`config.mk`:
```
export PLATFORM = ihp-sg13g2
export DESIGN_NAME = mso_decimator
export DESIGN_NICKNAME = d
export VERILOG_FILES = /design/src/rtl/mso_pkg.sv /design/src/rtl/mso_fifo2.sv /design/src/rtl/mso_decimator.sv
export SDC_FILE = /design/constraint.sdc
export NUM_CORES = 1
export LEC_CHECK = 0
export BUFFER_PORTS_ARGS = -buffer_cell sg13g2_buf_2
export CAP_MARGIN = 20
export CORE_MARGIN = 24
export CORE_UTILIZATION = 55
export CTS_BUF_LIST = sg13g2_buf_4 sg13g2_buf_8
export DETAILED_ROUTE_END_ITERATION = 16
export GPL_ROUTABILITY_DRIVEN = 0
export PLACE_DENSITY = 0.75
export SLEW_MARGIN = 20
export SYNTH_ARGS = -nofsm -noshare
export SYNTH_HDL_FRONTEND = slang
export SYNTH_SLANG_ARGS = --single-unit
```
`constraint.sdc`:
```
create_clock -name clk -period 6.33 [get_ports clk]
set_clock_uncertainty 0.2 [all_clocks]
set_input_delay 0.633 -clock clk [delete_from_list [all_inputs] [get_ports clk]]
set_output_delay 0.633 -clock clk [all_outputs]
set_load 0.01 [all_outputs]
```
`src/rtl/mso_pkg.sv`:
```
// Shared constants, record layout and signed compare helpers for the MSO decimator.
package mso_pkg;

    localparam int unsigned DEF_DATA_WIDTH  = 12;
    localparam int unsigned DEF_RATIO_WIDTH = 8;

    // One decimated window result at the default sample width.
    typedef struct packed {
        logic signed [DEF_DATA_WIDTH-1:0] data;
        logic signed [DEF_DATA_WIDTH-1:0] vmin;
        logic signed [DEF_DATA_WIDTH-1:0] vmax;
    } rec_t;

    // Operands are sign-extended to 32 bits by the caller so any sample width up to 32 works.
    function automatic logic signed [31:0] smin(input logic signed [31:0] a,
                                                input logic signed [31:0] b);
        return (a < b) ? a : b;
    endfunction

    function automatic logic signed [31:0] smax(input logic signed [31:0] a,
                                                input logic signed [31:0] b);
        return (a > b) ? a : b;
    endfunction

endpackage

```
`src/rtl/mso_fifo2.sv`:
```
// Two-entry FIFO; head is always entry 0, and a push is accepted when full if a pop happens too.
module mso_fifo2 #(
    parameter int unsigned WIDTH = 36
) (
    input  logic             clk,
    input  logic             rst,
    input  logic             push_i,
    input  logic             pop_i,
    input  logic [WIDTH-1:0] data_i,
    output logic [WIDTH-1:0] head_o,
    output logic             full_o,
    output logic             empty_o
);

    logic [WIDTH-1:0] mem0_q, mem0_d, mem1_q, mem1_d;
    logic             v0_q, v0_d, v1_q, v1_d;
    logic             pop_ok_c, push_ok_c;

    always_comb begin
        mem0_d    = mem0_q;
        mem1_d    = mem1_q;
        v0_d      = v0_q;
        v1_d      = v1_q;
        pop_ok_c  = pop_i && v0_q;
        push_ok_c = push_i && (!v1_q || pop_ok_c);

        if (pop_ok_c) begin
            mem0_d = mem1_q;
            v0_d   = v1_q;
            v1_d   = 1'b0;
        end

        // After a same-cycle pop the free slot is entry 1 if the FIFO was full, else entry 0.
        if (push_ok_c) begin
            if (pop_ok_c ? v1_q : v0_q) begin
                mem1_d = data_i;
                v1_d   = 1'b1;
            end else begin
                mem0_d = data_i;
                v0_d   = 1'b1;
            end
        end
    end

    always_ff @(posedge clk or posedge rst) begin
        if (rst) begin
            mem0_q <= '0;
            mem1_q <= '0;
            v0_q   <= 1'b0;
            v1_q   <= 1'b0;
        end else begin
            mem0_q <= mem0_d;
            mem1_q <= mem1_d;
            v0_q   <= v0_d;
            v1_q   <= v1_d;
        end
    end

    assign head_o  = mem0_q;
    assign full_o  = v1_q;
    assign empty_o = !v0_q;

endmodule

```
`src/rtl/mso_decimator.sv`:
```
// Rate reducer emitting {last, min, max} per R-sample window into a 2-deep output buffer.
module mso_decimator
    import mso_pkg::*;
#(
    parameter int unsigned DATA_WIDTH  = DEF_DATA_WIDTH,
    parameter int unsigned RATIO_WIDTH = DEF_RATIO_WIDTH
) (
    input  logic                          clk,
    input  logic                          rst,
    input  logic                          enable,
    input  logic [RATIO_WIDTH-1:0]        ratio,
    input  logic signed [DATA_WIDTH-1:0]  in_data,
    input  logic                          in_valid,
    output logic signed [DATA_WIDTH-1:0]  out_data,
    output logic signed [DATA_WIDTH-1:0]  out_min,
    output logic signed [DATA_WIDTH-1:0]  out_max,
    output logic                          out_valid,
    input  logic                          out_ready,
    output logic                          overflow,
    input  logic                          ovf_clr
);

    localparam int unsigned REC_W = 3 * DATA_WIDTH;

    logic [RATIO_WIDTH-1:0]       cnt_q, cnt_d, ratio_q, ratio_d, r_eff_c;
    logic signed [DATA_WIDTH-1:0] min_q, min_d, max_q, max_d, cur_min_c, cur_max_c;
    logic                         ovf_q, ovf_d;
    logic                         accept_c, first_c, complete_c, pop_c, drop_c;
    logic                         full_c, empty_c;
    logic [REC_W-1:0]             push_rec_c, head_c;

    always_comb begin
        accept_c = in_valid && enable;
        first_c  = (cnt_q == '0);

        // The ratio input is only sampled at window start; 0 is treated as 1.
        r_eff_c = ratio_q;
        if (first_c) begin
            r_eff_c = (ratio == '0) ? RATIO_WIDTH'(1) : ratio;
        end

        cur_min_c = in_data;
        cur_max_c = in_data;
        if (!first_c) begin
            cur_min_c = DATA_WIDTH'(smin(32'(min_q), 32'(in_data)));
            cur_max_c = DATA_WIDTH'(smax(32'(max_q), 32'(in_data)));
        end

        complete_c = accept_c && (cnt_q == RATIO_WIDTH'(r_eff_c - RATIO_WIDTH'(1)));
        pop_c      = !empty_c && out_ready;
        drop_c     = complete_c && full_c && !pop_c;
        push_rec_c = {in_data, cur_min_c, cur_max_c};

        cnt_d   = cnt_q;
        ratio_d = ratio_q;
        min_d   = min_q;
        max_d   = max_q;
        if (!enable) begin
            cnt_d = '0;
        end else if (accept_c) begin
            if (first_c) begin
                ratio_d = r_eff_c;
            end
            min_d = cur_min_c;
            max_d = cur_max_c;
            cnt_d = complete_c ? '0 : RATIO_WIDTH'(cnt_q + RATIO_WIDTH'(1));
        end

        // A drop in the same cycle as a clear keeps the flag set.
        ovf_d = ovf_q;
        if (drop_c) begin
            ovf_d = 1'b1;
        end else if (ovf_clr) begin
            ovf_d = 1'b0;
        end
    end

    always_ff @(posedge clk or posedge rst) begin
        if (rst) begin
            cnt_q   <= '0;
            ratio_q <= RATIO_WIDTH'(1);
            min_q   <= '0;
            max_q   <= '0;
            ovf_q   <= 1'b0;
        end else begin
            cnt_q   <= cnt_d;
            ratio_q <= ratio_d;
            min_q   <= min_d;
            max_q   <= max_d;
            ovf_q   <= ovf_d;
        end
    end

    mso_fifo2 #(
        .WIDTH (REC_W)
    ) u_fifo (
        .clk     (clk),
        .rst     (rst),
        .push_i  (complete_c),
        .pop_i   (pop_c),
        .data_i  (push_rec_c),
        .head_o  (head_c),
        .full_o  (full_c),
        .empty_o (empty_c)
    );

    assign out_data  = head_c[REC_W-1 -: DATA_WIDTH];
    assign out_min   = head_c[2*DATA_WIDTH-1 -: DATA_WIDTH];
    assign out_max   = head_c[DATA_WIDTH-1:0];
    assign out_valid = !empty_c;
    assign overflow  = ovf_q;

endmodule

```
* After elaboration in Yosys (flattened, before gate mapping)
Index checks and enable logic that the tools add are counted.
Storage, ports and cells: input port bits 26, bits in registers 115, output and inout port bits 38
Cells by class: multiplexer cells 19, magnitude comparators 2, add/subtract/negate cells 2, equal/unequal tests 2, reduce and logical (&&, ||, !) cells 16
Operators by type and width (number):
- $mux W36 | 3
- $mux W12 | 4
- $mux W8 | 5
- $logic_not A8 Y1 | 2
- $gt A12 B12 Y1 | 1
- $lt A12 B12 Y1 | 1
- $add A8 B1 Y8 const B | 1
- $eq A8 B8 Y1 | 1
- $sub A8 B1 Y8 const B | 1
- $logic_and A1 B1 Y1 | 7
- $mux W1 | 7
- $reduce_and A2 Y1 | 2
- $reduce_and A3 Y1 | 1
- $logic_not A1 Y1 | 2
- $ne A2 B1 Y1 const B | 1
- $reduce_bool A2 Y1 | 1
- $logic_or A1 B1 Y1 | 1

* Longest topological paths before layout
Gate-level depths: netlist (run 1).
depth after elaboration 9, depth in mapped cells 12, depth with buffers taken out 8

* Modules after synthesis
Synthesis (run 1) repeated with hierarchy kept, for this count alone.
Unflattened totals: cell total of the unflattened synthesis 588, area total of the unflattened synthesis 11851.4 sq um
Modules (own cells, without submodules):
- mso_fifo2 | area each 6022.0 sq um, cells an instance 204, instances 1
- mso_decimator | area each 5829.4 sq um, cells an instance 384, instances 1

* Worst setup path after synthesis (run 1)
Ideal clock, no wire load.
path type input -> register, from input port in_data[10], to register max_q[5], required time 6.008 ns, buffers on the path 3, arrival time 2.012 ns, library setup time 0.122 ns, cell stages on the path 11, path slack 3.996 ns, path through buf_1 > xor2_1 > nor4_1 > and4_1 > a22oi_1 > o21ai_1 > buf_1 > a21o_1 > and3_1 > buf_2 > mux2_1
On the way: longest elaborated chain between the ends 3
Ends and longest elaborated chain:
- start: declaration | RTL line mso_decimator.sv:12 | input logic signed [DATA_WIDTH-1:0] in_data,
- $gt A12 B12 Y1 | RTL line mso_pkg.sv:22 | return (a > b) ? a : b;
- $mux W12 | RTL line mso_pkg.sv:22
- $mux W12 | RTL line mso_decimator.sv:44 | if (!first_c) begin
- end signal: assignment | RTL line mso_decimator.sv:89 | max_q <= max_d;
- end: declaration | RTL line mso_decimator.sv:26 | logic signed [DATA_WIDTH-1:0] min_q, min_d, max_q, max_d, cur_min_c, cur_max_c;
No other way between the ends. A chain may end at the register's enable or synchronous reset.

* Final worst setup path (run 1)
from register cnt_q[1], to register u_fifo.mem0_q[11] (netlist: u_fifo.head_o[11])
On the way: longest elaborated chain between the ends 7
Ends and longest elaborated chain:
- start: declaration | RTL line mso_decimator.sv:25 | logic [RATIO_WIDTH-1:0] cnt_q, cnt_d, ratio_q, ratio_d, r_eff_c;
- start signal: assignment | RTL line mso_decimator.sv:86 | cnt_q <= cnt_d;
- $logic_not A8 Y1 | RTL line mso_decimator.sv:34 | first_c = (cnt_q == '0);
- $mux W8 | RTL line mso_decimator.sv:38 | if (first_c) begin
- $sub A8 B1 Y8 | RTL line mso_decimator.sv:49 | complete_c = accept_c && (cnt_q == RATIO_WIDTH'(r_eff_c - RATIO_WIDTH'(1)));
- $eq A8 B8 Y1 | RTL line mso_decimator.sv:49
- $logic_and A1 B1 Y1 | RTL line mso_decimator.sv:49
- $logic_and A1 B1 Y1 | RTL line mso_fifo2.sv:25 | push_ok_c = push_i && (!v1_q || pop_ok_c);
- $mux W36 * | RTL line mso_fifo2.sv:34 | if (push_ok_c) begin
- end signal: assignment | RTL line mso_fifo2.sv:52 | mem0_q <= mem0_d;
- end: declaration | RTL line mso_fifo2.sv:15 | logic [WIDTH-1:0] mem0_q, mem0_d, mem1_q, mem1_d;
Mark *: on every way between the ends. The rest lies on a longest branch, timed or not.

==> run metrics, run 1 <==
clk slew on worst S/H paths=0.02 ns; fin crit share=50.3%; final hold viol count=0; final slew viol count=0; sequential fraction of the synthesis area=a little under half; cts bufs inserted=49; crit end category=flip-flop; Layout area overhead=15.0%; multiplexer area fraction after synthesis=18.1%; Req. time, crit path=6.31 ns; Post-Route WL=roughly 24 mm; # Max-Cap Violations=0; Tapcells=0; # hold bufs at CTS=0; Sum Neg Setup Slack=0 ns; post-synthesis xor/xnor area fraction=2.19%; IO buf count=63; Yosys top cell area share=47.3%; cells after synthesis=between 600 and 700; most common cell in the netlist=mux2_1; outcome=complete, but fails checks; Rows=38; #FFs+latches synth=~120; Yosys top cell by area=dfrbpq_1; crit path kind=reg2reg; largest net degree at the start of global routing=17; die height=195 µm; post_cts resized=0; Total Power=0.00239 W; total number of vias=5,554; simple-gate share of the synthesized area=16.5%; H-tree Lvls=5; number of max-fanout violations in the final report=1; R2R depth=12; hold depth=2; fmax=~310 MHz; WL/cell=29.3 µm; drt via density=6.84; Final ANT Viol Nets=0; library cells used by synthesis=31; fillers=1,012; CP Max Fanout=8; Top FF cell, synth=dfrbpq_1; Final Setup Violations=0; Initial Util=56.5%; Residual DRC=0; top cells by count, synth=mux2_1, dfrbpq_1, a21oi_1; Multi-input gate area=5550 µm²; clk sink count=115; failing checks=max-fanout violations; CTS Root Cell=buf_8; Worst Tran Pin Value=0.489 ns; VDD IR max=around 0.0019 V; Worst Setup Start Kind=flip-flop; CTS tree=built; first-pass GRT wire length=38.0 mm; CP arrival=3.16 ns; fraction of layout cells with a size suffix above 1=14.3%; nets=827; Reg area=5630 µm²; synthesized area per cell=~18 µm²; DRT iter0 DRCs=approximately 340; min Tclk post-route=3.18 ns; total I/O pin count=64; Compound-Gate Fraction of Synth Area=9.71%; Longest Clk Path Bufs=3; synth top area cells=dfrbpq_1, mux2_1, a21oi_1; Metal2 WL=12.2 mm; leak pwr=558 nW; Post CTS Setup Buffer Count=0; grt total ovfl=0; vias in the first global route=5,624; clock latency on the worst-skew pair=0.30 ns; Warnings, synthesis=1; Die Area=38,100 µm²; DRT Pass-1 Iters=4; initial antenna violation count=0; max_slew headroom=80.5%; Core Region=21,100 µm²; number of antenna repair diodes=0; largest family of logic cells by synthesized area=multiplexers; syn_nets=697; dpl hpwl=17.7 mm; total global-route track usage=8.38%; Worst Hold Class=reg2reg; RSZ-0062 raised after global routing=no; area of the mapped netlist=11,900 µm²; pwr/cell area=175 nW/µm²; DR WL Metal3=10.4 mm; Metal4 WL=1.14 mm; Die Wd=195 µm
state kept, by name (all words and copies together), names as in the netlist:
signal,count
min_q,12
overflow,1
u_fifo.v0_q,1
u_fifo.mem1_q,36
ratio_q,8
u_fifo.full_o,1
max_q,12
cnt_q,8
u_fifo.head_o,36
worst max-delay path: stages (launching register included):
cell and delay, ns:
dfrbpq_1 0.21, buf_1 0.13, or4_1 0.26, nor2_2 0.16
mux2_1 0.20, o21ai_1 0.10, mux2_1 0.19, or4_1 0.27
nor2_1 0.36, buf_1 0.27, buf_1 0.24, buf_1 0.25
mux2_1 0.21
layout by cell type (no fill, tap or decap), types with 2 or more instances in the layout:
cell type  synthesis  final
nor3_1            16     16
or4_1              4      4
nor4_2             2      2
buf_8              4     49
and3_1             5      5
nor4_1            31     31
nand2b_1          20     20
inv_1             33     46
buf_1             38     74
a22oi_1           18     18
or3_1              4      4
nand3b_1           5      5
xor2_1             6      6
nor2b_1           17     17
and2_1             2      2
buf_2              9     63
dfrbpq_1         115    115
o21ai_1           40     40
or2_1              6      6
a221oi_1           6      6
a21o_1             6      6
nand3_1           36     36
nor2_1            16     16
xnor2_1           12     12
nor2_2             2      2
nand2_1           41     41
nand4_1            2      2
a21oi_1           48     48
mux2_1           119    119
cells by family (layout without fill, tap and decap cells):
kind of cell              count (synthesis)  in the layout
buffers and inverters                    91            232
AOI/OAI and AO/OA                       118            118
muxes                                   119            119
and+or+nand+nor                         210            210
xor gates and xnor gates                 18             18
DFF                                     115            115
cell type report:
| cell class | instances | share of cell area [%] |
|---|---|---|
| Clock inverter | 13 | 0.517 |
| Multi-Input combinational cell | 465 | 40.5 |
| Timing Repair Buffer | 137 | 8.09 |
| Clock buffer | 49 | 8.44 |
| Sequential cell | 115 | 41.1 |
| Inverter | 33 | 1.31 |
routing by layer:
layer	share of wire (%)	vias to the layer above	track usage (%)
Metal2	51	2599	21.3
Metal3	44	195	13.1
Metal1	-	2756	-
Metal5	0.13	-	0
Metal4	4.8	4	0.0919
report_power, final:
group / total [W] / switching (W) / internal (W)
Clock: 0.000836 / 0.000265 / 0.000571
Sequential: 0.00119 / 0.0000653 / 0.00112
Combinational: 0.000368 / 0.000186 / 0.000182
Total: 0.00239 / 0.000516 / 0.00188
through the flow:
stage	utilization (%)	hold WS (ns)	worst slack [ns]	cell area, µm²	std cells
floorplan	-	0.0804	3.32	11900	671
finish	64.9	0.0953	3.15	13700	812
CTS	64.9	0.0986	3.17	13700	812
detailed placement	59.1	0.0913	2.97	12500	750
global placement	59.1	0.0841	3.05	12500	750
global route	64.9	0.114	2.94	13700	812
final timing paths:
kind                               start                end  slack (ns)
max in group asynchronous            rst  u_fifo.mem1_q[14]        4.40
worst max register to register  cnt_q[1]  u_fifo.head_o[11]        3.15
worst min-delay path            overflow           overflow         0.1
worst max-delay path            cnt_q[1]  u_fifo.head_o[11]        3.15
worst min register to register  overflow           overflow         0.1
min in group asynchronous            rst   u_fifo.head_o[1]        0.51
Note: power is estimated with default switching activity, not from simulation.
==> run 2, diff against run 1 <==
- ABC_AREA: unset -> 1
- PLACE_DENSITY: 0.75 -> 0.76
- clock period: 6.33 -> 3.2 ns (I/O delays scaled with it)
==> run metrics, run 2 <==
outcome=complete, but fails checks; failing checks=max-fanout violations; Core Region=20,300 µm²; Longest Clk Path Bufs=3; CP Max Fanout=8; Die Area=~38,000 µm²; total number of vias=a little over 6,000; crit end category=flip-flop; synthesized area per cell=between 10 and 15 µm²; combinational fraction of design power=14.6%; Yosys top cell by area=dfrbpq_1; Top FF cell, synth=dfrbpq_1; Tapcells=0; Final Instance Area=13,500 µm²; CTS tree=built; fmax=342 MHz; number of antenna repair diodes=0; Net Sw Frac=21.4%; post-route setup slack=0.273 ns; dpl hpwl=18.4 mm; initial antenna violation count=0; DR WL Metal3=a little over 10 mm; Final Setup Violations=0; library cells used by synthesis=24; final slew viol count=0; Final ANT Viol Nets=0; fraction of layout cells with a size suffix above 1=12.9%; VDD IR max=0.00449 V; clk sink count=115; Yosys top cell area share=between 40% and 50%; Die Wd=194 µm; synth top area cells=dfrbpq_1, nand2_1, nand3_1; Metal4 WL=1.19 mm; first-pass GRT wire length=~38 mm; Net Switching=slightly above 0.001 W; area of the mapped netlist=11,700 µm²; Layout area overhead=15.5%; grt total ovfl=0; Sum Neg Setup Slack=0 ns; Worst Tran Pin Value=0.314 ns; final non-filler cell total=1,002; final hold viol count=0; leak pwr=between 500 and 600 nW; fin crit share=around nine tenths; DRT Pass-1 Iters=4; top cells by count, synth=nand2_1, dfrbpq_1, nand3_1; most common cell after layout, fill and taps aside=nand2_1; min Tclk post-route=2.93 ns; vias in the first global route=approximately 6,200; IO buf count=63; Compound-Gate Fraction of Synth Area=roughly 8.4%; WL/cell=23.9 µm; nets=1,017; total global-route track usage=8.83%; crit path kind=reg2reg; drt via density=6.13; Initial Util=57.4%; Rows=37; syn_nets=864; dpl cells=939; Worst Setup Start Kind=flip-flop; Post-Route WL=between 20 and 25 mm; pwr/cell area=357 nW/µm²; most frequent cells in the layout=nand2_1, dfrbpq_1, nand3_1; cts bufs inserted=49; placed cell areas=12,200 µm²; largest net degree at the start of global routing=17; Req. time, crit path=3.18 ns; internal power component=0.00379 W; Post CTS Setup Buffer Count=0; die height=194 µm; DRT iter0 DRCs=433; top sig layer=Metal5; Residual DRC=0; # Max-Cap Violations=0; cells after synthesis=838; clock latency on the worst-skew pair=0.30 ns; simple-gate share of the synthesized area=between 30 and 40%; H-tree Lvls=5; max_slew headroom=87.5%; multiplexer area fraction after synthesis=less than 1%; Worst Hold Class=in2reg; sequential fraction of the synthesis area=48.3%; most common cell in the netlist=nand2_1; CP arrival=2.91 ns; Warnings, synthesis=1; #FFs+latches synth=115; Seq pwr share=about half; power share of the clock group=approximately a third; largest family of logic cells by synthesized area=simple AND/OR/NAND/NOR gates; post_cts resized=0; clk slew on worst S/H paths=roughly 0.02 ns; total I/O pin count=64; CTS Root Cell=buf_8; RSZ-0062 raised after global routing=no; worst slack at placement=0.319 ns; number of max-fanout violations in the final report=1; Metal2 WL=12.4 mm; post-synthesis xor/xnor area fraction=0.995%
[run 2: changes by cell type after synthesis, sizes merged, moves of 15 or more]
cell / previous run / this run
a21oi: 48 / 33
inv: 33 / 67
mux2: 119 / 1
nand2: 41 / 295
nand3: 36 / 112
nor2: 18 / 62
nor4: 33 / 0
o21ai: 40 / 56
[run 2: layout make-up]
class	count	area, µm²
Sequential cell	115	5630
Inverter	67	365
Clock buffer	49	1160
Fill cell	1054	6860
Timing Repair Buffer	146	1200
Clock inverter	13	70.8
Multi-Input combinational cell	612	5050
[run 2: kinds of logic (layout without fill, tap and decap cells)]
| kind of cell | after synthesis | in the layout |
|---|---|---|
| AOI/OAI and AO/OA | 104 | 104 |
| muxes | 1 | 1 |
| DFF | 115 | 115 |
| and+or+nand+nor | 499 | 499 |
| xor gates and xnor gates | 8 | 8 |
| buffers and inverters | 111 | 275 |
[run 2: worst paths after layout]
check / start / endpoint / slack [ns] / cells after the start
max in group asynchronous: rst / u_fifo.mem1_q[26] / 1.81 / 5
worst min register to register: u_fifo.mem1_q[26] / u_fifo.mem1_q[26] / 0.09 / 2
min in group asynchronous: rst / min_q[11] / 0.31 / 3
worst max register to register: cnt_q[6] / u_fifo.head_o[16] / 0.27 / 20
worst min-delay path: ratio[1] / ratio_q[1] / 0.03 / 3
worst max-delay path: cnt_q[6] / u_fifo.head_o[16] / 0.27 / 20
[run 2: power by group through the flow]
stage | clock (W) | combinational (W) | sequential [W]
after global routing | 0.00173 | 0.000785 | 0.00250
after CTS | 0.00165 | 0.000713 | 0.00247
after detailed placement | 0 | 0.000706 | 0.00249
after global placement | 0 | 0.000688 | 0.00248
final | 0.00164 | 0.000701 | 0.00247
after floorplan | 0 | 0.000366 | 0.00251
[run 2: repair_timing]
action | 4_1_cts | 5_1_grt
setup endpoints to repair | 0 | 0
hold buffers | 1 | 0
hold endpoints to repair | 1 | 0
[run 2: metrics by stage]
step | total power [W] | hold slack [ns] | util [%]
after floorplan | 0.00288 | 0.0658 | -
after global placement | 0.00316 | 0.0771 | 60.2
after detailed placement | 0.00319 | 0.0804 | 60.2
after CTS | 0.00484 | 0.00323 | 66.3
after global routing | 0.00502 | 0.0135 | 66.3
final | 0.00482 | 0.0304 | 66.3
[run 2: critical path: stages, from the launching register on]
cell and delay, ns:
dfrbpq_1 0.21, nor2_1 0.11, nand2_2 0.08, nor2_2 0.11, buf_1 0.17, nor2b_1 0.08
nor2_1 0.11, nand4_1 0.26, nor2_2 0.16, nand2_2 0.09, nand2_1 0.07, nand2_2 0.05
nand2_2 0.04, nand2_2 0.08, nor3_2 0.23, buf_2 0.19, buf_1 0.14, buf_1 0.19
nand3_1 0.11, nand2_1 0.06, nand2_1 0.05
[run 2: per-layer routing]
layer,track usage [%],vias up
Metal1,-,3126
Metal2,22.0,2817
Metal3,13.8,194
Metal4,0.456,3
Metal5,0,-
==> run 3, diff against run 2 <==
- BUFFER_PORTS_ARGS: -buffer_cell sg13g2_buf_2 -> -buffer_cell sg13g2_buf_4
- CTS_CLUSTER_DIAMETER: unset -> 120
==> run metrics, run 3 (same netlist as run 2, synthesis figures left out) <==
outcome=complete, but fails checks; failing checks=max-fanout violations; crit path cell chain=nor2_2, nand2_2, nor2_2, buf_1, nand2_1, o21ai_1, nand4_1, nor2_2, nand3_1, nand3_1, nand2_1, nor3_2, buf_1, buf_2, buf_1, nand3_1, nand2_1, nand2_1; Layout area overhead=18.3%; first-pass GRT wire length=38.6 mm; # Max-Cap Violations=0; worst path buffer plus inverter count=4; clock latency on the worst-skew pair=0.30 ns; Reg area=approximately 5600 µm²; critical path's largest stage delay=about 0.28 ns; dpl hpwl=18.2 mm; Final Util=67.8%; Longest Clk Path Bufs=3; H-tree Lvls=5; initial antenna violation count=0; number of antenna repair diodes=0; nets=1,016; fillers=1,013; leak pwr=~500 nW; grt total ovfl=0; Worst Setup Start Kind=flip-flop; CP delay by family, top=simple AND/OR/NAND/NOR gates; Req. time, crit path=3.18 ns; RSZ-0062 raised after global routing=no; die height=between 150 and 200 µm; clk slew on worst S/H paths=0.02 ns; CP arrival=2.81 ns; post_cts resized=0; drt via density=roughly 6.1; DRT iter0 DRCs=354; gr busiest metal=Metal2; fin crit share=between 80 and 90%; Die Wd=~190 µm; fraction of layout cells with a size suffix above 1=12.7%; IO buf count=63; total I/O pin count=64; total number of vias=6,069; final hold viol count=0; pwr/cell area=357 nW/µm²; final slew viol count=0; CP Max Fanout=8; CTS Root Cell=buf_8; Die Area=37,500 µm²; cts bufs inserted=49; Tapcells=0; number of max-fanout violations in the final report=1; max_slew headroom=88.1%; # hold bufs at CTS=0; Metal3 usage=13.9%; GR Layer Usage Metal4=less than 1%; clk sink count=115; flop2flop setup slack=0.37 ns; Worst Hold Class=in2reg; Core Region=~20,000 µm²; min Tclk post-route=2.83 ns; Metal2 global-route usage=between 20 and 25%; vias in the first global route=6,080; Sum Neg Setup Slack=0 ns; largest net degree at the start of global routing=17; Final Setup Violations=0; Final ANT Viol Nets=0; most frequent cells in the layout=nand2_1, dfrbpq_1, nand3_1; most common cell after layout, fill and taps aside=nand2_1; Initial Util=57.4%; Worst Tran Pin Value=0.297 ns; Post-Route WL=approximately 24 mm; CTS tree=built; Multi-input gate area=5050 µm²; crit path kind=reg2reg; total global-route track usage=under 10%; crit end category=flip-flop; Rows=37; Post CTS Setup Buffer Count=0; Residual DRC=0; Max stage delay cell, worst path=nand4_1; WL/cell=roughly 24 µm; most used cell, CP=nand2_1; VDD IR max=0.00652 V; DRT Pass-1 Iters=7; fmax=roughly 350 MHz
==> run 3: changes by cell type in the layout (fill, tap and decap cells not counted), sizes merged <==
cell	change
dlygate4sd3	-1
==> run 3: metal layers <==
| layer | wire [µm] | vias to the layer above | part of all wire, % |
|---|---|---|---|
| Metal5 | 14 | - | 0.059 |
| Metal1 | - | 3119 | - |
| Metal3 | 10300 | 188 | 43 |
| Metal2 | 12500 | 2758 | 52 |
| Metal4 | 1060 | 4 | 4.4 |
==> run 3: worst reg2reg max path, delay by kind of cell (launching register included) <==
kind                   cells  stage delay, ns
buffers and inverters      4            0.67
flip-flops                 1            0.21
AND/OR/NAND/NOR           13            1.54
AO/OA/AOI/OAI              1            0.08
==> run 3: final cells by class <==
type | instances | area share [%]
clock buffer | 49 | 8.37
clock inverter | 13 | 0.513
inverter | 67 | 2.64
multi-input combinational | 612 | 36.6
sequential | 115 | 40.8
timing repair buffer | 145 | 11.0
==> run 3: stage by stage <==
step | std cells | setup WS [ns] | cell area (µm²) | hold WS [ns] | total power, W
6_report | 1001 | 0.369 | 13800 | 0.0277 | 0.00492
5_1_grt | 1001 | 0.0828 | 13800 | 0.0214 | 0.00513
4_1_cts | 1001 | 0.417 | 13800 | 0.0121 | 0.00495
3_5_place_dp | 939 | 0.433 | 12600 | 0.0812 | 0.00330
3_3_place_gp | 939 | 0.537 | 12600 | 0.0780 | 0.00327
2_1_floorplan | 838 | 0.500 | 11700 | 0.0658 | 0.00288
==> run 3: power by group <==
group          switching [W]  internal, W
Combinational       0.000405     0.000392
Sequential          0.000121      0.00236
Clock               0.000515      0.00113
==> run 3: path summary, 6_finish.rpt <==
kind                                      to  cells after the start         startpoint
max reg2reg                u_fifo.head_o[17]                     18           cnt_q[1]
min in group asynchronous      u_fifo.full_o                      2                rst
min reg2reg                u_fifo.mem1_q[17]                      2  u_fifo.mem1_q[17]
min                               ratio_q[3]                      3           ratio[3]
max                        u_fifo.head_o[17]                     18           cnt_q[1]
max in group asynchronous  u_fifo.mem1_q[26]                      5                rst
